This design was run with a modified .lib file in place of the original IHP SG13G2 PDK's. Gate delays, capacitances and power were changed (see the excerpt below), so these are not the results of the original IHP SG13G2. The PDK's .lef, .gds and wire RC files are unchanged.

$ cat src/rtl/g9_pkg.sv
// Shared definitions for the data-memory arbiter.
//   ADDR_W_DEF / DATA_W_DEF : default word-address and data widths
//   state_t                 : arbiter FSM state encoding
//   port_t                  : requester identity (also the round-robin history)
package g9_pkg;

    localparam int ADDR_W_DEF = 9;   // 512-word data memory
    localparam int DATA_W_DEF = 32;

    typedef enum logic [1:0] {
        ST_IDLE  = 2'd0,
        ST_ISSUE = 2'd1,
        ST_RESP  = 2'd2
    } state_t;

    typedef enum logic {
        PORT_CPU = 1'b0,
        PORT_EXT = 1'b1
    } port_t;

endpackage

$ cat src/rtl/rr_arbiter2.sv
// Two-way round-robin choice.
//   req[0] = CPU request, req[1] = EXT request
//   last_grant = port granted most recently
//   grant = one-hot winner (all zero when nothing is requested)
module rr_arbiter2
    import g9_pkg::*;
(
    input  logic [1:0] req,
    input  port_t      last_grant,
    output logic [1:0] grant
);

    always_comb begin
        grant = 2'b00;
        unique case (req)
            2'b01:   grant = 2'b01;
            2'b10:   grant = 2'b10;
            // On a tie the port that did not win last time goes first.
            2'b11:   grant = (last_grant == PORT_EXT) ? 2'b01 : 2'b10;
            default: grant = 2'b00;
        endcase
    end

endmodule

$ cat src/rtl/dmem_arbiter.sv
// Arbitrates a processor port and a loader/debug port onto one
// single-port synchronous data memory. Each access takes three cycles:
// IDLE (arbitrate + latch winner), ISSUE (drive memory), RESP (ack).
//   clk, reset           : clock, asynchronous active-low reset
//   cpu_*                : processor request/response, cpu_stall = req & ~ack
//   ext_*                : loader/debug request/response
//   mem_*                : memory command outputs, mem_rdata valid the cycle
//                          after mem_en
//   conflict_cnt         : saturating count of cycles with a waiting requester
module dmem_arbiter
    import g9_pkg::*;
#(
    parameter int ADDR_W = ADDR_W_DEF,
    parameter int DATA_W = DATA_W_DEF
) (
    input  logic              clk,
    input  logic              reset,
    input  logic              cpu_req,
    input  logic              cpu_we,
    input  logic [ADDR_W-1:0] cpu_addr,
    input  logic [DATA_W-1:0] cpu_wdata,
    output logic [DATA_W-1:0] cpu_rdata,
    output logic              cpu_ack,
    output logic              cpu_stall,
    input  logic              ext_req,
    input  logic              ext_we,
    input  logic [ADDR_W-1:0] ext_addr,
    input  logic [DATA_W-1:0] ext_wdata,
    output logic [DATA_W-1:0] ext_rdata,
    output logic              ext_ack,
    output logic              mem_en,
    output logic              mem_we,
    output logic [ADDR_W-1:0] mem_addr,
    output logic [DATA_W-1:0] mem_wdata,
    input  logic [DATA_W-1:0] mem_rdata,
    output logic [15:0]       conflict_cnt
);

    state_t            state, state_nxt;
    port_t             last_grant;
    port_t             lat_id;
    logic              lat_we;
    logic [ADDR_W-1:0] lat_addr;
    logic [DATA_W-1:0] lat_wdata;
    logic [DATA_W-1:0] cpu_hold, ext_hold;
    logic [1:0]        grant;
    logic              any_req;
    logic              resp_rd;
    logic              waiting;

    assign any_req = cpu_req | ext_req;

    rr_arbiter2 u_rr (
        .req        ({ext_req, cpu_req}),
        .last_grant (last_grant),
        .grant      (grant)
    );

    always_comb begin
        state_nxt = state;
        unique case (state)
            ST_IDLE:  if (any_req) state_nxt = ST_ISSUE;
            ST_ISSUE: state_nxt = ST_RESP;
            ST_RESP:  state_nxt = ST_IDLE;
            default:  state_nxt = ST_IDLE;
        endcase
    end

    // A requester waits in IDLE only when it loses a tie; during a
    // transaction any request from the non-owner is waiting.
    always_comb begin
        waiting = 1'b0;
        if (state == ST_IDLE)
            waiting = cpu_req & ext_req;
        else
            waiting = (cpu_req & (lat_id != PORT_CPU)) |
                      (ext_req & (lat_id != PORT_EXT));
    end

    always_ff @(posedge clk or negedge reset) begin
        if (!reset) begin
            state        <= ST_IDLE;
            last_grant   <= PORT_EXT;
            lat_id       <= PORT_CPU;
            lat_we       <= 1'b0;
            lat_addr     <= '0;
            lat_wdata    <= '0;
            cpu_hold     <= '0;
            ext_hold     <= '0;
            conflict_cnt <= '0;
        end else begin
            state <= state_nxt;
            if (state == ST_IDLE && any_req) begin
                lat_id     <= grant[1] ? PORT_EXT : PORT_CPU;
                last_grant <= grant[1] ? PORT_EXT : PORT_CPU;
                lat_we     <= grant[1] ? ext_we    : cpu_we;
                lat_addr   <= grant[1] ? ext_addr  : cpu_addr;
                lat_wdata  <= grant[1] ? ext_wdata : cpu_wdata;
            end
            if (resp_rd) begin
                if (lat_id == PORT_CPU) cpu_hold <= mem_rdata;
                else                    ext_hold <= mem_rdata;
            end
            if (waiting && conflict_cnt != 16'hFFFF)
                conflict_cnt <= conflict_cnt + 16'd1;
        end
    end

    assign mem_en    = (state == ST_ISSUE);
    assign mem_we    = mem_en & lat_we;
    assign mem_addr  = lat_addr;
    assign mem_wdata = lat_wdata;

    assign cpu_ack   = (state == ST_RESP) & (lat_id == PORT_CPU);
    assign ext_ack   = (state == ST_RESP) & (lat_id == PORT_EXT);
    assign cpu_stall = cpu_req & ~cpu_ack;

    // The memory's data only arrives in RESP, so it is forwarded straight
    // to the owner's rdata alongside the ack and captured for holding on
    // the way back to IDLE. Externally rdata changes at the ISSUE->RESP
    // edge and then holds until that port's next read.
    assign resp_rd   = (state == ST_RESP) & ~lat_we;
    assign cpu_rdata = (resp_rd && lat_id == PORT_CPU) ? mem_rdata : cpu_hold;
    assign ext_rdata = (resp_rd && lat_id == PORT_EXT) ? mem_rdata : ext_hold;

endmodule

$ cat config.mk
export PLATFORM = ihp-sg13g2
export DESIGN_NAME = dmem_arbiter
export DESIGN_NICKNAME = d
export VERILOG_FILES = /design/src/rtl/g9_pkg.sv /design/src/rtl/rr_arbiter2.sv /design/src/rtl/dmem_arbiter.sv
export SDC_FILE = /design/constraint.sdc
export NUM_CORES = 1
export LEC_CHECK = 0
export ABC_CLOCK_PERIOD_IN_PS = 2100
export BUFFER_PORTS_ARGS = -buffer_cell sg13g2_buf_4
export CAP_MARGIN = 25
export CORE_UTILIZATION = 39
export CTS_CLUSTER_SIZE = 7
export DETAILED_ROUTE_END_ITERATION = 7
export LIB_FILES = /design/modified/sg13g2_stdcell_typ_1p20V_25C.lib
export PLACE_DENSITY = 0.65
export SYNTH_ARGS = -nofsm -noshare
export SYNTH_HDL_FRONTEND = slang
export SYNTH_HIERARCHICAL = 1
export SYNTH_SLANG_ARGS = --single-unit
$ cat constraint.sdc
create_clock -name clk -period 2.1 [get_ports clk]
set_input_delay 0.105 -clock clk [delete_from_list [all_inputs] [get_ports clk]]
set_output_delay 0.105 -clock clk [all_outputs]
set_load 0.05 [all_outputs]
$ cat ihp-sg13g2_excerpts/config.mk
# From ihp-sg13g2/config.mk (excerpt)
# A value set with ?= is a default, which the design's own settings replace.
export DONT_USE_CELLS += \
sg13g2_lgcp_1 \
sg13g2_sighold \
sg13g2_slgcp_1 \
sg13g2_dfrbp_2
export IO_PLACER_V ?= Metal2
export IO_PLACER_H ?= Metal3
export MIN_ROUTING_LAYER    ?= Metal2
export MAX_ROUTING_LAYER    ?= Metal5
$ cat ihp-sg13g2_excerpts/tech.lef
# From ihp-sg13g2/lef/sg13g2_tech.lef (excerpt)
LAYER Metal2
  TYPE ROUTING ;
  DIRECTION VERTICAL ;
  PITCH 0.48 ;
  WIDTH 0.20 ;
END Metal2
LAYER Metal3
  TYPE ROUTING ;
  DIRECTION HORIZONTAL ;
  PITCH 0.42 ;
  WIDTH 0.20 ;
END Metal3
LAYER Metal4
  TYPE ROUTING ;
  DIRECTION VERTICAL ;
  PITCH 0.48 ;
  WIDTH 0.20 ;
END Metal4
LAYER Metal5
  TYPE ROUTING ;
  DIRECTION HORIZONTAL ;
  PITCH 0.42 ;
  WIDTH 0.20 ;
END Metal5
# From ihp-sg13g2/lef/sg13g2_stdcell.lef (excerpt)
SITE CoreSite
  CLASS CORE ;
  SIZE 0.48 BY 3.78 ;
END CoreSite
$ cat ihp-sg13g2_excerpts/setRC.tcl
# From ihp-sg13g2/setRC.tcl (excerpt)
# kohm/um and pF/um, for estimates until the routed wires are extracted.
set_layer_rc -layer Metal2 -resistance 2.53519E-03 -capacitance 1.69121E-04
set_layer_rc -layer Metal3 -resistance 1.54329E-03 -capacitance 1.82832E-04
set_layer_rc -layer Metal4 -resistance 6.31424E-04 -capacitance 1.66454E-04
set_layer_rc -layer Metal5 -resistance 6.84051E-04 -capacitance 8.57431E-05
set_wire_rc -signal -resistance 2.07259E-03 -capacitance 1.73072E-04
set_wire_rc -clock -resistance 2.48603E-03 -capacitance 1.44812E-04
$ cat ihp-sg13g2_excerpts/modified/cells.lib
/* Modified .lib (not the original IHP SG13G2 values) */
/* An excerpt, not the whole library; the values are the modified ones that the flow read. It holds,
   for a selection of cell families, the type with the most instances after synthesis of run 1. Some
   cells of the worst setup path after synthesis of run 1 are included. Delay tables are given for
   some arcs of that path, cut to the rows and columns near its slews and loads. Of an arc's
   conditions, only those that set its delay on the path are kept. Further tables are examples, with
   their first few index points only. Other cells, attributes and tables are omitted. */
/* /design/modified/sg13g2_stdcell_typ_1p20V_25C.lib (modified) */
library (sg13g2_stdcell_typ_1p20V_25C) {
  delay_model : table_lookup;
  capacitive_load_unit (1,pf);
  leakage_power_unit : "1pW";
  time_unit : "1ns";
  voltage_unit : "1V";
  nom_voltage : 1.2;
  power_lut_template (POWER_7x7ds1) {
    variable_1 : input_transition_time;
    variable_2 : total_output_net_capacitance;
  }
  lu_table_template (TIMING_DELAY_7x7ds1) {
    variable_1 : input_net_transition;
    variable_2 : total_output_net_capacitance;
  }
  power_lut_template (passive_POWER_7x1ds1) {
    variable_1 : input_transition_time;
  }
  cell (sg13g2_a21oi_1) {
    area : 9.072;
    cell_leakage_power : 135.083;
    pin (Y) {
      direction : "output";
      function : "!((A1*A2)+B1)";
      timing () {
        related_pin : "A1";
        timing_sense : negative_unate;
        timing_type : combinational;
        cell_rise (TIMING_DELAY_7x7ds1) {
          index_1 ("0.0186, 0.0966");
          index_2 ("0.001, 0.0234");
          values ( \
            "0.0675507, 0.257332", \
            "0.104613, 0.304073" \
          );
        }
      }
      internal_power () {
        related_pin : "B1";
        rise_power (POWER_7x7ds1) {
          index_1 ("0.0186, 0.0966");
          index_2 ("0.001, 0.0234");
          values ( \
            "0.00313079, 0.00375545", \
            "0.0030478, 0.00340801" \
          );
        }
      }
    }
    pin (A1) {
      direction : "input";
      capacitance : 0.00280295;
      rise_capacitance : 0.00277691;
      fall_capacitance : 0.00282899;
    }
    pin (A2) {
      direction : "input";
      capacitance : 0.00283603;
      rise_capacitance : 0.00287911;
      fall_capacitance : 0.00279294;
    }
    pin (B1) {
      direction : "input";
      capacitance : 0.00267681;
      rise_capacitance : 0.00274238;
      fall_capacitance : 0.00261124;
    }
  }
  cell (sg13g2_and2_1) {
    area : 9.072;
    cell_leakage_power : 86.6943;
    pin (X) {
      direction : "output";
      function : "(A*B)";
      timing () {
        related_pin : "A";
        timing_sense : positive_unate;
        timing_type : combinational;
        cell_rise (TIMING_DELAY_7x7ds1) {
          index_1 ("0.0186, 0.0966, 0.174");
          index_2 ("0.001, 0.0234, 0.039");
          values ( \
            "0.078231, 0.159397, 0.210966", \
            "0.116215, 0.198529, 0.250009", \
            "0.141141, 0.22443, 0.276177" \
          );
        }
      }
    }
    pin (A) {
      direction : "input";
      capacitance : 0.00287309;
      rise_capacitance : 0.00287514;
      fall_capacitance : 0.00287104;
    }
    pin (B) {
      direction : "input";
      capacitance : 0.00286582;
      rise_capacitance : 0.00292613;
      fall_capacitance : 0.0028055;
    }
  }
  cell (sg13g2_buf_1) {
    area : 7.2576;
    cell_leakage_power : 70.6029;
    pin (X) {
      direction : "output";
      function : "A";
    }
    pin (A) {
      direction : "input";
      capacitance : 0.00237656;
      rise_capacitance : 0.00240737;
      fall_capacitance : 0.00234575;
    }
  }
  cell (sg13g2_buf_4) {
    area : 14.5152;
    pin (X) {
      direction : "output";
      function : "A";
      timing () {
        related_pin : "A";
        timing_sense : positive_unate;
        timing_type : combinational;
        cell_rise (TIMING_DELAY_7x7ds1) {
          index_1 ("0.0186, 0.0966, 0.174");
          index_2 ("0.001, 0.0936");
          values ( \
            "0.0864525, 0.178696", \
            "0.137326, 0.231012", \
            "0.173324, 0.270027" \
          );
        }
      }
    }
    pin (A) {
      direction : "input";
      capacitance : 0.00388726;
      rise_capacitance : 0.00405216;
      fall_capacitance : 0.00372237;
    }
  }
  cell (sg13g2_buf_8) {
    area : 23.5872;
    pin (X) {
      direction : "output";
      function : "A";
      timing () {
        related_pin : "A";
        timing_sense : positive_unate;
        timing_type : combinational;
        cell_rise (TIMING_DELAY_7x7ds1) {
          index_1 ("0.0186, 0.0966");
          index_2 ("0.001, 0.1872, 0.312");
          values ( \
            "0.0681619, 0.157027, 0.210545", \
            "0.114288, 0.204588, 0.257924" \
          );
        }
      }
    }
    pin (A) {
      direction : "input";
      capacitance : 0.00899407;
      rise_capacitance : 0.00914429;
      fall_capacitance : 0.00884386;
    }
  }
  cell (sg13g2_dfrbpq_1) {
    area : 48.9888;
    cell_leakage_power : 694.302;
    pin (Q) {
      direction : "output";
      function : "IQ";
      timing () {
        related_pin : "CLK";
        timing_sense : non_unate;
        timing_type : rising_edge;
        cell_rise (TIMING_DELAY_7x7ds1) {
          index_1 ("0.0186, 0.0966, 0.174");
          index_2 ("0.001, 0.0234");
          values ( \
            "0.225089, 0.319041", \
            "0.279192, 0.373971", \
            "0.316155, 0.41076" \
          );
        }
      }
    }
    pin (CLK) {
      direction : "input";
      capacitance : 0.00276968;
      rise_capacitance : 0.00296935;
      fall_capacitance : 0.00253673;
      internal_power () {
        rise_power (passive_POWER_7x1ds1) {
          index_1 ("0.0186, 0.0966, 0.174");
          values ( \
            "0.0146922, 0.0141785, 0.0142136" \
          );
        }
      }
    }
    pin (D) {
      direction : "input";
      capacitance : 0.00141962;
      rise_capacitance : 0.00140953;
      fall_capacitance : 0.00142972;
    }
    pin (RESET_B) {
      direction : "input";
      capacitance : 0.00508666;
      rise_capacitance : 0.00509659;
      fall_capacitance : 0.00507838;
    }
    ff (IQ,IQN) {
      clear : "RESET_B'";
      clocked_on : "CLK";
      next_state : "D";
    }
  }
  cell (sg13g2_inv_1) {
    area : 5.4432;
    cell_leakage_power : 62.3732;
    pin (Y) {
      direction : "output";
      function : "!(A)";
      timing () {
        related_pin : "A";
        timing_sense : negative_unate;
        timing_type : combinational;
        cell_rise (TIMING_DELAY_7x7ds1) {
          index_1 ("0.0186, 0.0966, 0.174");
          index_2 ("0.001, 0.0234, 0.039");
          values ( \
            "0.0292019, 0.120554, 0.181955", \
            "0.0565634, 0.180878, 0.244726", \
            "0.0702322, 0.228663, 0.299957" \
          );
        }
      }
    }
    pin (A) {
      direction : "input";
      capacitance : 0.00301082;
      rise_capacitance : 0.00306516;
      fall_capacitance : 0.0029565;
    }
  }
  cell (sg13g2_mux2_1) {
    area : 18.144;
    cell_leakage_power : 187.218;
    pin (X) {
      direction : "output";
      function : "(!S*A0)+(S*A1)";
      timing () {
        related_pin : "S";
        timing_sense : negative_unate;
        timing_type : combinational;
        when : "(A0 * !A1)";
        cell_fall (TIMING_DELAY_7x7ds1) {
          index_1 ("0.0186, 0.0966");
          index_2 ("0.039, 0.0648");
          values ( \
            "0.366033, 0.454553", \
            "0.416854, 0.505388" \
          );
        }
      }
      internal_power () {
        related_pin : "S";
        rise_power (POWER_7x7ds1) {
          index_1 ("0.0186, 0.0966, 0.174");
          index_2 ("0.001, 0.0234, 0.039");
          values ( \
            "0.0129798, 0.013524, 0.0135634", \
            "0.0128492, 0.0133658, 0.0134493", \
            "0.0128045, 0.01322, 0.0133081" \
          );
        }
      }
    }
    pin (A0) {
      direction : "input";
      capacitance : 0.00300299;
      rise_capacitance : 0.00304885;
      fall_capacitance : 0.00295713;
    }
    pin (A1) {
      direction : "input";
      capacitance : 0.00311538;
      rise_capacitance : 0.00316105;
      fall_capacitance : 0.00306971;
    }
    pin (S) {
      direction : "input";
      capacitance : 0.00545433;
      rise_capacitance : 0.00550432;
      fall_capacitance : 0.00540435;
    }
  }
  cell (sg13g2_nand2_1) {
    area : 7.2576;
    cell_leakage_power : 106.432;
    pin (Y) {
      direction : "output";
      function : "!(A*B)";
      timing () {
        related_pin : "A";
        timing_sense : negative_unate;
        timing_type : combinational;
        cell_rise (TIMING_DELAY_7x7ds1) {
          index_1 ("0.0186, 0.0966");
          index_2 ("0.001, 0.0234");
          values ( \
            "0.0293062, 0.11205", \
            "0.0563802, 0.167072" \
          );
        }
      }
    }
    pin (A) {
      direction : "input";
      capacitance : 0.00277049;
      rise_capacitance : 0.00281053;
      fall_capacitance : 0.00273045;
    }
    pin (B) {
      direction : "input";
      capacitance : 0.002859;
      rise_capacitance : 0.00297219;
      fall_capacitance : 0.00274579;
    }
  }
  cell (sg13g2_nor2_1) {
    area : 7.2576;
    cell_leakage_power : 68.8265;
    pin (Y) {
      direction : "output";
      function : "!(A+B)";
    }
    pin (A) {
      direction : "input";
      capacitance : 0.00294946;
      rise_capacitance : 0.00292181;
      fall_capacitance : 0.0029771;
    }
    pin (B) {
      direction : "input";
      capacitance : 0.00283149;
      rise_capacitance : 0.00290299;
      fall_capacitance : 0.00275998;
    }
  }
  cell (sg13g2_nor2b_1) {
    area : 9.072;
    pin (Y) {
      direction : "output";
      function : "!(A+!B_N)";
      timing () {
        related_pin : "B_N";
        timing_sense : positive_unate;
        timing_type : combinational;
        cell_rise (TIMING_DELAY_7x7ds1) {
          index_1 ("0.0186, 0.0966, 0.174, 0.3294, 0.6408");
          index_2 ("0.001, 0.0234, 0.039, 0.0648");
          values ( \
            "0.0733284, 0.207263, 0.298854, 0.450189", \
            "0.107538, 0.241725, 0.333597, 0.485085", \
            "0.129529, 0.263901, 0.355739, 0.507338", \
            "0.160813, 0.295997, 0.38805, 0.539681", \
            "0.203672, 0.342038, 0.433716, 0.585579" \
          );
        }
      }
    }
    pin (A) {
      direction : "input";
      capacitance : 0.00283578;
      rise_capacitance : 0.00290746;
      fall_capacitance : 0.00276409;
    }
    pin (B_N) {
      direction : "input";
      capacitance : 0.00219795;
      rise_capacitance : 0.00222725;
      fall_capacitance : 0.00216867;
    }
  }
  cell (sg13g2_o21ai_1) {
    area : 9.072;
    cell_leakage_power : 168.431;
    pin (Y) {
      direction : "output";
      function : "!((A1+A2)*B1)";
      timing () {
        related_pin : "A1";
        timing_sense : negative_unate;
        timing_type : combinational;
        cell_rise (TIMING_DELAY_7x7ds1) {
          index_1 ("0.0186, 0.0966");
          index_2 ("0.001, 0.0234");
          values ( \
            "0.0909044, 0.304133", \
            "0.129674, 0.348204" \
          );
        }
      }
    }
    pin (A1) {
      direction : "input";
      capacitance : 0.00337155;
      rise_capacitance : 0.00346418;
      fall_capacitance : 0.00327892;
    }
    pin (A2) {
      direction : "input";
      capacitance : 0.0033406;
      rise_capacitance : 0.00352754;
      fall_capacitance : 0.00315366;
    }
    pin (B1) {
      direction : "input";
      capacitance : 0.00320963;
      rise_capacitance : 0.00329962;
      fall_capacitance : 0.00311964;
    }
  }
  cell (sg13g2_or2_1) {
    area : 9.072;
    cell_leakage_power : 80.4265;
    pin (X) {
      direction : "output";
      function : "(A+B)";
      timing () {
        related_pin : "A";
        timing_sense : positive_unate;
        timing_type : combinational;
        cell_rise (TIMING_DELAY_7x7ds1) {
          index_1 ("0.0186, 0.0966, 0.174");
          index_2 ("0.001, 0.0234");
          values ( \
            "0.0614397, 0.133352", \
            "0.101948, 0.174431", \
            "0.128072, 0.201502" \
          );
        }
      }
    }
    pin (A) {
      direction : "input";
      capacitance : 0.00214781;
      rise_capacitance : 0.00213959;
      fall_capacitance : 0.00215603;
    }
    pin (B) {
      direction : "input";
      capacitance : 0.00199849;
      rise_capacitance : 0.0020436;
      fall_capacitance : 0.00195338;
    }
  }
  cell (sg13g2_xor2_1) {
    area : 14.5152;
    cell_leakage_power : 138.613;
    pin (X) {
      direction : "output";
      function : "(A^B)";
      timing () {
        related_pin : "A";
        timing_sense : non_unate;
        timing_type : combinational;
        cell_rise (TIMING_DELAY_7x7ds1) {
          index_1 ("0.0186, 0.0966");
          index_2 ("0.001, 0.0234, 0.039");
          values ( \
            "0.0998345, 0.324134, 0.477756", \
            "0.148477, 0.380404, 0.534526" \
          );
        }
      }
    }
    pin (A) {
      direction : "input";
      capacitance : 0.00545801;
      rise_capacitance : 0.00552297;
      fall_capacitance : 0.00539304;
    }
    pin (B) {
      direction : "input";
      capacitance : 0.00487883;
      rise_capacitance : 0.00495593;
      fall_capacitance : 0.00480173;
    }
  }
}
# results with the modified .lib
======== Word level (Yosys, flattened, before mapping) ========
Cells that the tools add are included.
word-level totals
  bits in registers ....................... 126
  input bits .............................. 120
  output and inout port bits .............. 126
  logic and storage cells ................. 48
operators by class
  add/subtract/negate cells ............... 1
  eq/ne operators ......................... 7
  muxes and demuxes ....................... 11
  bitwise logic cells ..................... 13
  reductions and logical operators ........ 7
operator list
  cell                                                                    number
  32-bit two-way mux                                                      3
  16-bit by 1-bit adder with 16-bit output (second input constant)        1
  16-bit != test (second input constant)                                  1
  9-bit two-way mux                                                       1
  1-bit AND                                                               8
  2-bit equality test (second input constant)                             3
  2-bit one-hot mux with 3 select lines                                   1
  2-bit by 1-bit equality test with 1-bit output (second input constant)  2
  1-bit logical AND                                                       4
  2-bit two-way mux                                                       2
  2-bit one-hot mux with 2 select lines                                   1
  2-bit AND reduction                                                     2
  1-bit two-way mux                                                       3
  1-bit inverter                                                          3
  2-bit logical NOT                                                       1
  2-bit != test (second input constant)                                   1
  1-bit OR                                                                2

======== Logic depth before layout (Yosys ltp) ========
Gate-level depths: netlist of run 1.
  depth after elaboration ................. 5
  mapped depth ............................ 7
  mapped depth without buffers ............ 5

======== Modules after synthesis ========
Netlist of run 1, hierarchy kept.
modules (own cells, without submodules)
  module        times used  cells an instance  area each (um^2)  seq. area each (um^2)
  dmem_arbiter  1           471                10,033.6          6,172.6
  rr_arbiter2   1           4                  32.7              0.0

======== Worst setup path after synthesis of run 1 ========
OpenSTA, ideal clock, no wires.
  kind .................................... register to register
  start point ............................. register state[1]
  end point ............................... register cpu_hold[10]
  setup time .............................. 295 ps
  arrival time ............................ 1,694 ps
  data required time ...................... 1,805 ps
  slack ................................... 111 ps
  stages on the path, launching flop included .. 7
  buffers on the path ..................... 2
  clock period less this slack ............ 1,989 ps
  cell sequence ........................... dfrbpq_1 nor2b_1 nor2b_1 nor2b_1 buf_4 buf_8 mux2_1
between the ends
  longest elaborated chain between the ends .. 3
RTL lines
  element                               RTL line             source
  start: declaration                    dmem_arbiter.sv:39   state_t state, state_nxt;
  start signal: assignment              dmem_arbiter.sv:92   state <= state_nxt;
  2-bit equality test                   dmem_arbiter.sv:122  assign resp_rd = (state == ST_RESP) & ~lat_we;
  1-bit AND                             dmem_arbiter.sv:122
  2-bit AND reduction (no source line)  n/a
  end signal: assignment                dmem_arbiter.sv:101  if (lat_id == PORT_CPU) cpu_hold <= mem_rdata;
  end: declaration                      dmem_arbiter.sv:45   logic [DATA_W-1:0] cpu_hold, ext_hold;
Every way passes these cells.
A chain may end at the register's enable or synchronous reset.

======== Final worst setup path of run 1 ========
  start point ............................. register state[1]
  end point ............................... output ext_rdata[0]
between the ends
  longest elaborated chain between the ends .. 4
RTL lines
  element              RTL line             source
  2-bit equality test  dmem_arbiter.sv:122
  1-bit AND            dmem_arbiter.sv:122
  1-bit logical AND    dmem_arbiter.sv:124  assign ext_rdata = (resp_rd && lat_id == PORT_EXT) ? mem_rdata : ext_hold;
  32-bit two-way mux   dmem_arbiter.sv:124
  end: declaration     dmem_arbiter.sv:29   output logic [DATA_W-1:0] ext_rdata,
Every way passes these cells.

======== Use of the excerpt's cells after synthesis of run 1 ========
cells by type
  cell              number  area (um^2)
  dfrbpq_1          126     6,172.6
  a21oi_1           88      798.3
  mux2_1            70      1,270.1
  and2_1            45      408.2
  nor2_1            45      326.6
  buf_1             16      116.1
  nand2_1           9       65.3
  inv_1             9       49.0
  nor2b_1           8       72.6
  buf_8             7       165.1
  xor2_1            6       87.1
  buf_4             4       58.1
  or2_1             2       18.1
  o21ai_1           1       9.1
  other types (16)  39      449.9
  total             475     10,066.3

======== Slew, load and delay along the worst setup path after synthesis of run 1 ========
OpenSTA, ideal clock, no wires.
launch
  kind .................................... register to register
  launch clock arrival .................... 0.0000 ns
arc by arc
  cell      pins      edges         slew at the input (ns)  fanout  load capacitance (pF)  cell delay (ns)
  dfrbpq_1  CLK to Q  rise to rise  0.0000                  4       0.0101                 0.2502
  nor2b_1   B_N to Y  rise to rise  0.0749                  2       0.0052                 0.1229
  nor2b_1   B_N to Y  rise to rise  0.0689                  3       0.0551                 0.4160
  nor2b_1   B_N to Y  rise to rise  0.4720                  1       0.0040                 0.1991
  buf_4     A to X    rise to rise  0.0618                  5       0.0384                 0.1523
  buf_8     A to X    rise to rise  0.0682                  10      0.0550                 0.1236
  mux2_1    S to X    rise to fall  0.0517                  2       0.0514                 0.4302
end of the path
  arrival time ............................ 1.6942 ns
  data required time ...................... 1.8053 ns
  slack ................................... 0.1111 ns

# results with the modified .lib
==> impl_metrics.env, run 1 <==
export IMPL_start_util_pct=39.6
export IMPL_initialDrtViolationCount=297
export IMPL_arrival_ns=1.95
export IMPL_reg2reg_from="last_grant$_DFFE_PN1P_"
export IMPL_cp_start_kind="register"
export IMPL_dpl_hpwl_um=20300
export IMPL_slew_headroom_pct=88.4
export IMPL_skew_ns=0.00865
export IMPL_clock_sinks=126
export IMPL_rsz0062_at_grt="true"
export IMPL_grt_pass1_vias=5387
export IMPL_cellLeakagePower_nw=794
export IMPL_syn_to_final_growth_pct=69.0
export IMPL_setup_viol=0
export IMPL_rows=42
export IMPL_whs_ns=-0.00503
export IMPL_synthesis_nets=593
export IMPL_cp_required_ns=2.00
export IMPL_tightest_slew_ns=0.290
export IMPL_die_x_um=196
export IMPL_outcome="finished, violations left"
export IMPL_worstRegToRegCells=8
export IMPL_fin_ws_ns=0.0461
export IMPL_hold_class="input pin to register"
export IMPL_fin_util_pct=66.9
export IMPL_violations="hold timing, fanout limit"
export IMPL_end_kind="output pin"
export IMPL_grtUsageTotal_pct=9.46
export IMPL_io_pin_count=246
export IMPL_firstDrtPassIters=4
export IMPL_hp_start="cpu_wdata[30]"
export IMPL_insertion_delay_ns=0.47
export IMPL_period_share_pct=97.8
export IMPL_drc_errors=0
export IMPL_maxCapViolations=0
export IMPL_antenna_found_initial=0
export IMPL_cts_tree="done"
export IMPL_core_um2=25400
export IMPL_final_common_cell="buf_4"
export IMPL_gr_total_overflow=0
export IMPL_yosys_warnings=4
export IMPL_wl_metal4_um=362
export IMPL_n_antenna_cell=0
export IMPL_wl_per_cell_um=30.8
export IMPL_place_ws_ns=0.156
export IMPL_final_cell_mix="buf_4 (239), dfrbpq_1 (125), a21oi_1 (88)"
export IMPL_nNetsFinal=1022
export IMPL_min_delay_path_depth=3
export IMPL_cts_made_buffers=49
export IMPL_ir_drop_mv=9.50
export IMPL_synth_area_um2=10000
export IMPL_dieArea_um2=38200
export IMPL_drv_fanout=1
export IMPL_r2r_setup_slack_ns=0.17
export IMPL_port_buffers=245
export IMPL_max_clock_freq_mhz=487
export IMPL_reg2reg_to="mem_wdata[24]$_DFFE_PN0P_"
export IMPL_hold_viol=1
export IMPL_cp_max_fo=8
export IMPL_vias=4893
export IMPL_critical_path_class="register to output pin"
export IMPL_synth_cells=473
export IMPL_viasPerCell=5.42
export IMPL_fillers=1074
export IMPL_path_clk_slew_ns=0.03
export IMPL_htree_num_levels=5
export IMPL_clk_path_buf_depth=3
export IMPL_synth_avg_cell_area_um2=21.2
export IMPL_holdPathEnd="mem_wdata[30]$_DFFE_PN0P_"
export IMPL_place_area_um2=13700
export IMPL_wl_um=27700
export IMPL_wl_metal3_um=13100
export IMPL_route_layer_metal2_wl_um=14300
export IMPL_drive_above_1_share_pct=36.4
export IMPL_min_period_ns=2.05
export IMPL_gp_congestion=0.603
export IMPL_taps=0
export IMPL_maxSlewViolCount=0
export IMPL_grt_max_degree=17
export IMPL_postRouteAntennaNets=0
export IMPL_clockRootBuffer="buf_8"
export IMPL_die_y_um=196
export IMPL_power_density_nw_per_um2=994
export IMPL_final_cell_area_um2=17000
export IMPL_grt_pass1_wl_um=40600
[area by class of cell]
type	count	area, um^2	share of cell area (%)
Sequential cell	126	6170	36.4
Multi-Input combinational cell	305	3460	20.4
Clock buffer	49	1500	8.86
Timing Repair Buffer	410	5780	34.0
Clock inverter	2	10.9	0.0641
Inverter	10	56.2	0.331
[power by group]
part | internal, mW | switching (mW)
Clock | 3.13 | 0.916
Combinational | 2.99 | 3.18
Sequential | 6.32 | 0.356
Total | 12.4 | 4.45
[flip-flops by register name, indices dropped and copies added (netlist names)]
register      flops
conflict_cnt     16
cpu_hold         32
ext_hold         32
last_grant        1
lat_id            1
lat_we            1
mem_addr          9
mem_wdata        32
state             2
[critical path: stages, from the launching register on]
cell and delay [ns]:
dfrbpq_2 0.27, nor2b_2 0.11, and2_1 0.14, nor2b_2 0.14, buf_8 0.13, buf_2 0.15, mux2_1 0.36, buf_4 0.19
[metrics by stage]
stage | setup TNS (ns) | total power [mW] | cells
floorplan | 0 | 9.94 | 473
global route | -0.382 | 17.4 | 902
finish | 0 | 16.9 | 902
global placement | 0 | 12.3 | 752
CTS | -0.105 | 16.7 | 887
detailed placement | 0 | 12.4 | 752
[metal layers]
metal   track usage (%)  up-vias  part of all wire (%)
Metal1                -     2587                     -
Metal2             22.3     2240                    52
Metal3             16.0       66                    47
Metal4            0.127        0                   1.3
Metal5                0        -                     0
[repair_timing]
action                                  in CTS  in global routing
hold endpoints to repair                    92                  2
gates resized for setup                     18                 23
hold buffers                                77                  2
endpoints found under the setup margin      62                 71
setup buffers                                7                 13
[worst max path at each step]
stage / start / endpoint / slack (ns) / cells past startpoint
4_1_cts: state[1]$_DFFE_PN0P_ / ext_rdata[9] / -0.02 / 6
3_3_place_gp: state[1]$_DFFE_PN0P_ / cpu_rdata[4] / 0.24 / 7
5_1_grt: state[1]$_DFFE_PN0P_ / ext_rdata[0] / -0.06 / 7
2_1_floorplan: state[1]$_DFFE_PN0P_ / cpu_hold[10]$_DFFE_PN0P_ / 0.11 / 6
6_report: state[1]$_DFFE_PN0P_ / ext_rdata[0] / 0.05 / 7
3_5_place_dp: state[1]$_DFFE_PN0P_ / cpu_rdata[2] / 0.16 / 7
No activity file was read; power rests on OpenSTA's default activity.
==> inputs of run 2 (changes only) <==
--- a/config.mk
+++ b/config.mk
@@ -9,7 +9,7 @@
 export BUFFER_PORTS_ARGS = -buffer_cell sg13g2_buf_4
 export CAP_MARGIN = 25
 export CORE_UTILIZATION = 39
-export CTS_CLUSTER_SIZE = 7
+export CTS_CLUSTER_SIZE = 8
 export DETAILED_ROUTE_END_ITERATION = 7
 export LIB_FILES = /design/modified/sg13g2_stdcell_typ_1p20V_25C.lib
 export PLACE_DENSITY = 0.65
==> constraint.sdc (replaced) <==
create_clock -name clk -period 2.1 [get_ports clk]
set_input_delay 0.315 -clock clk [delete_from_list [all_inputs] [get_ports clk]]
set_output_delay 0.315 -clock clk [all_outputs]
set_load 0.01 [all_outputs]
# results with the modified .lib
==> run 2 against run 1 <==
Sequential power barely moved. Routed wire length fell by 6.1%. First-iteration DRC count fell by 41%. Clock skew fell by 0.0041 ns. Cell count fell by 4.1%. Global-route usage fell by 0.57 points. Clock power barely moved. The flow finishes with violations (fanout limit, setup timing). Power fell by 10%. Core utilization fell by 3.5 points.
==> impl_metrics.env, run 2 (synthesis gave the netlist of run 1 again) <==
export IMPL_cts_made_buffers=49
export IMPL_final_common_cell="buf_4"
export IMPL_crit_buf_inv=3
export IMPL_grt_max_degree=17
export IMPL_period_share_pct=102
export IMPL_max_stage_delay_ns=0.29
export IMPL_cp_max_fo=8
export IMPL_clock_sinks=126
export IMPL_gr_total_overflow=0
export IMPL_ir_drop_mv=10.0
export IMPL_rsz0062_at_grt="true"
export IMPL_io_pin_count=246
export IMPL_core_um2=25400
export IMPL_n_antenna_cell=0
export IMPL_wl_metal3_um=13000
export IMPL_drive_above_1_share_pct=37.7
export IMPL_min_period_ns=2.14
export IMPL_wl_metal4_um=173
export IMPL_fin_ws_ns=-0.0374
export IMPL_comb_power_share_pct=29.3
export IMPL_slew_headroom_pct=79.3
export IMPL_hold_viol=0
export IMPL_drv_fanout=1
export IMPL_gp_congestion=0.617
export IMPL_violations="fanout limit, setup timing"
export IMPL_hold_class="input pin to asynchronous set/reset pin"
export IMPL_grt_pass1_vias=5121
export IMPL_start_util_pct=39.6
export IMPL_tightest_slew_ns=0.519
export IMPL_internal_power_mw=12.4
export IMPL_cp_required_ns=1.78
export IMPL_outcome="finished, violations left"
export IMPL_grtUsageTotal_pct=8.89
export IMPL_viasPerCell=5.32
export IMPL_maxCapViolations=0
export IMPL_fillers=1179
export IMPL_die_x_um=196
export IMPL_port_buffers=245
export IMPL_route_layer_metal2_wl_um=12800
export IMPL_whs_ns=0.144
export IMPL_fin_util_pct=63.5
export IMPL_nNetsFinal=985
export IMPL_antenna_found_initial=0
export IMPL_skew_ns=0.00451
export IMPL_drc_errors=0
export IMPL_cp_start_kind="register"
export IMPL_final_cell_mix="buf_4 (245), dfrbpq_1 (124), buf_1 (107)"
export IMPL_wl_um=26100
export IMPL_wl_per_cell_um=30.1
export IMPL_cellLeakagePower_nw=840
export IMPL_initialDrtViolationCount=174
export IMPL_critical_path_class="register to output pin"
export IMPL_path_cells="nor2b_2 -> nor2b_2 -> nor2b_2 -> buf_8 -> buf_16 -> mux2_1 -> buf_4"
export IMPL_cts_tree="done"
export IMPL_p_seq_share_pct=44.0
export IMPL_postRouteAntennaNets=0
export IMPL_tns_ns=-0.136
export IMPL_power_density_nw_per_um2=941
export IMPL_switchingPower_mw=2.79
export IMPL_max_clock_freq_mhz=468
export IMPL_grt_pass1_wl_um=38200
export IMPL_path_clk_slew_ns=0.03
export IMPL_firstDrtPassIters=4
export IMPL_pwr_share_clk_pct=26.6
export IMPL_end_kind="output pin"
export IMPL_cp_top_family="buffers and inverters"
export IMPL_syn_to_final_growth_pct=60.3
export IMPL_rows=42
export IMPL_insertion_delay_ns=0.47
export IMPL_dieArea_um2=38200
export IMPL_die_y_um=196
export IMPL_htree_num_levels=5
export IMPL_dpl_hpwl_um=20200
export IMPL_clockRootBuffer="buf_8"
export IMPL_maxSlewViolCount=0
export IMPL_taps=0
export IMPL_clk_path_buf_depth=3
export IMPL_arrival_ns=1.82
export IMPL_power_total_mw=15.1
export IMPL_setup_viol=6
export IMPL_worst_path_most_repeated_cell="nor2b_2"
export IMPL_vias=4600
export IMPL_switching_share_pct=18.4
export IMPL_cp_slowest_cell="mux2_1"
## run 2: layout make-up
class	instances	area [um^2]	share of cell area, %
clock buffers	49	1500	9.34
clock inverters	2	10.9	0.0676
inverters	10	56.2	0.349
multi-input cells	305	3450	21.4
flip-flops and latches	126	6180	38.4
repair buffers	373	4910	30.5
## run 2: what timing repair did
action,CTS,global route
gates resized for setup,22,15
setup endpoints to repair,64,62
hold buffers,0,0
setup buffers,30,30
## run 2: layer usage
metal   track usage, %  share of wire (%)
Metal5               0             0.0038
Metal2            19.9                 49
Metal3            16.0                 50
Metal4               0               0.66
## run 2: final timing paths
| check | cells past startpoint | endpoint | startpoint | slack (ns) |
|---|---|---|---|---|
| max | 7 | cpu_rdata[0] | state[1]$_DFFE_PN0P_ | -0.04 |
| min | 1 | mem_wdata[1]$_DFFE_PN0P_ | reset | 0.14 |
| max reg2reg | 5 | conflict_cnt[3]$_DFFE_PN0P_ | lat_id$_DFFE_PN0P_ | 0.27 |
| min reg2reg | 1 | state[1]$_DFFE_PN0P_ | state[1]$_DFFE_PN0P_ | 0.36 |
| max in group asynchronous | 4 | cpu_hold[28]$_DFFE_PN0P_ | reset | 1.14 |
| min in group clk | 3 | mem_addr[1]$_DFFE_PN0P_ | cpu_addr[1] | 0.16 |
## run 2: metrics by stage
step,setup slack (ns),cell area (um^2),cells
floorplan,0.536,10000,473
global placement,0.154,13800,754
detailed placement,0.0878,13800,754
CTS,-0.00699,15700,835
global route,-0.144,16100,865
finish,-0.0374,16100,865
## run 2: power by group through the flow
| stage | registers, mW | logic, mW | clock network, mW |
|---|---|---|---|
| 3_3_place_gp | 6.68 | 3.96 | 0 |
| 5_1_grt | 6.75 | 4.75 | 4.20 |
| 3_5_place_dp | 6.70 | 4.00 | 0 |
| 4_1_cts | 6.67 | 4.22 | 4.07 |
| 6_report | 6.67 | 4.44 | 4.03 |
| 2_1_floorplan | 6.69 | 1.58 | 0 |
==> inputs of run 3 (changes only) <==
--- a/config.mk
+++ b/config.mk
@@ -13,6 +13,8 @@
 export DETAILED_ROUTE_END_ITERATION = 7
 export LIB_FILES = /design/modified/sg13g2_stdcell_typ_1p20V_25C.lib
 export PLACE_DENSITY = 0.65
+export RECOVER_POWER = 50
+export SETUP_SLACK_MARGIN = 0.4
 export SYNTH_ARGS = -nofsm -noshare
 export SYNTH_HDL_FRONTEND = slang
 export SYNTH_HIERARCHICAL = 1
# results with the modified .lib
==> run 3 against run 2 <==
The run ends with fanout limit unresolved. Sequential power is essentially flat. Highest routed layer is now Metal4. Fmax up 1.9%. Critical path depth is the same. Die area stayed put.
==> impl_metrics.env, run 3 (synthesis gave the netlist of run 1 again) <==
export IMPL_outcome="finished, violations left"
export IMPL_violations="fanout limit"
export IMPL_port_buffers=245
export IMPL_clk_path_buf_depth=3
export IMPL_insertion_delay_ns=0.47
export IMPL_grt_pass1_wl_um=39000
export IMPL_clockRootBuffer="buf_8"
export IMPL_maxCapViolations=0
export IMPL_path_clk_slew_ns=0.03
export IMPL_fillers=1201
export IMPL_hold_class="input pin to register"
export IMPL_power_density_nw_per_um2=937
export IMPL_end_kind="output pin"
export IMPL_tightest_slew_ns=0.287
export IMPL_initialDrtViolationCount=154
export IMPL_cp_start_kind="register"
export IMPL_grt_pass1_vias=5221
export IMPL_arrival_ns=1.78
export IMPL_place_ws_ns=0.0878
export IMPL_cellLeakagePower_nw=838
export IMPL_period_share_pct=99.9
export IMPL_wl_metal3_um=13000
export IMPL_htree_num_levels=5
export IMPL_crit_end="ext_rdata[0]"
export IMPL_taps=0
export IMPL_crit_start="state[1]$_DFFE_PN0P_"
export IMPL_postRouteAntennaNets=0
export IMPL_switchingPower_mw=2.79
export IMPL_drive_above_1_share_pct=34.5
export IMPL_fin_ws_ns=0.00234
export IMPL_grt_max_degree=17
export IMPL_firstDrtPassIters=4
export IMPL_ir_drop_mv=9.66
export IMPL_gp_congestion=0.617
export IMPL_hold_buffers=0
export IMPL_hold_viol=0
export IMPL_antenna_found_initial=0
export IMPL_nNetsFinal=998
export IMPL_worstRegToRegCells=7
export IMPL_switching_share_pct=18.5
export IMPL_die_y_um=196
export IMPL_final_common_cell="buf_4"
export IMPL_cp_max_fo=7
export IMPL_max_clock_freq_mhz=477
export IMPL_rsz0062_at_grt="true"
export IMPL_viasPerCell=5.35
export IMPL_cp_required_ns=1.78
export IMPL_clock_sinks=126
export IMPL_dieArea_um2=38200
export IMPL_cts_tree="done"
export IMPL_p_seq_share_pct=44.3
export IMPL_wl_metal4_um=131
export IMPL_fin_util_pct=63.2
export IMPL_io_pin_count=246
export IMPL_r2r_setup_slack_ns=0.51
export IMPL_power_total_mw=15.0
export IMPL_core_um2=25400
export IMPL_syn_to_final_growth_pct=59.7
export IMPL_drc_errors=0
export IMPL_whs_ns=0.159
export IMPL_die_x_um=196
export IMPL_reg2reg_from="state[1]$_DFFE_PN0P_"
export IMPL_cts_made_buffers=49
export IMPL_pwr_share_clk_pct=26.8
export IMPL_comb_power_share_pct=28.9
export IMPL_vias=4694
export IMPL_dpl_hpwl_um=20200
export IMPL_rows=42
export IMPL_route_layer_metal2_wl_um=13000
export IMPL_dr_max_layer_used="Metal4"
export IMPL_start_util_pct=39.6
export IMPL_drv_fanout=1
export IMPL_internal_power_mw=12.2
export IMPL_wl_um=26200
export IMPL_critical_path_class="register to output pin"
export IMPL_setup_viol=0
export IMPL_n_antenna_cell=0
export IMPL_skew_ns=0.00554
export IMPL_reg2reg_to="mem_wdata[31]$_DFFE_PN0P_"
export IMPL_min_period_ns=2.10
export IMPL_gr_total_overflow=0
export IMPL_wl_per_cell_um=29.8
export IMPL_maxSlewViolCount=0
export IMPL_final_cell_mix="buf_4 (214), buf_1 (134), dfrbpq_1 (124)"
export IMPL_slew_headroom_pct=88.6
export IMPL_grtUsageTotal_pct=9.06
## run 3: cell count changes in the layout (fill, tap and decap cells not counted), moves of 2 or more
cell	delta
buf_1	+27
buf_16	-2
mux2_2	+2
dlygate4sd2_1	+13
buf_8	+2
buf_4	-31
mux2_1	-2
buf_2	+4
## run 3: layer usage
| layer | vias to the layer above | global-route usage [%] |
|---|---|---|
| Metal1 | 2546 | - |
| Metal2 | 2120 | 20.5 |
| Metal3 | 28 | 16.1 |
| Metal4 | 0 | 0 |
| Metal5 | - | 0 |
## run 3: repair_timing
| action | CTS | global route |
|---|---|---|
| endpoints found under the setup margin | 129 | 86 |
| endpoints found under the hold margin | 0 | 0 |
| resized for setup | 30 | 13 |
| pin swaps | 1 | 3 |
| setup buffers | 53 | 20 |
## run 3: worst min path at each step
stage / startpoint / to / slack, ns / cells past startpoint
final: cpu_addr[1] / mem_addr[1]$_DFFE_PN0P_ / 0.16 / 3
after global placement: state[1]$_DFFE_PN0P_ / state[1]$_DFFE_PN0P_ / 0.36 / 1
after CTS: mem_rdata[18] / ext_hold[18]$_DFFE_PN0P_ / 0.13 / 2
after floorplan: state[1]$_DFFE_PN0P_ / state[1]$_DFFE_PN0P_ / 0.35 / 1
after detailed placement: state[1]$_DFFE_PN0P_ / state[1]$_DFFE_PN0P_ / 0.37 / 1
after global routing: mem_rdata[18] / ext_hold[18]$_DFFE_PN0P_ / 0.13 / 2
## run 3: per-stage QoR
stage / setup TNS [ns] / area [um^2] / std cells
after global routing: -4.09 / 16000 / 878
after global placement: 0 / 13800 / 754
after detailed placement: 0 / 13800 / 754
after floorplan: 0 / 10000 / 473
after CTS: 0 / 15900 / 858
final: 0 / 16000 / 878
## run 3: final cells by class
class	instances	area [um^2]	share of cell area [%]
Clock inverter	2	10.9	0.0679
Clock buffer	49	1500	9.37
Multi-Input combinational cell	305	3460	21.6
Sequential cell	126	6180	38.5
Inverter	10	56.2	0.351
Timing Repair Buffer	386	4840	30.1
## run 3: power by group through the flow
stage | sequential (mW) | combinational [mW] | clock (mW)
floorplan | 6.69 | 1.58 | 0
global placement | 6.68 | 3.96 | 0
detailed placement | 6.70 | 4.00 | 0
CTS | 6.67 | 4.36 | 4.07
global route | 6.73 | 4.66 | 4.20
finish | 6.65 | 4.35 | 4.03
## run 3: worst max-delay path, cell delays in order, from the launching register on
cell and delay (ns):
dfrbpq_2 0.26, nor2b_2 0.11, and2_1 0.13, nor2b_2 0.13, buf_8 0.16, buf_8 0.12, mux2_1 0.28, buf_4 0.13
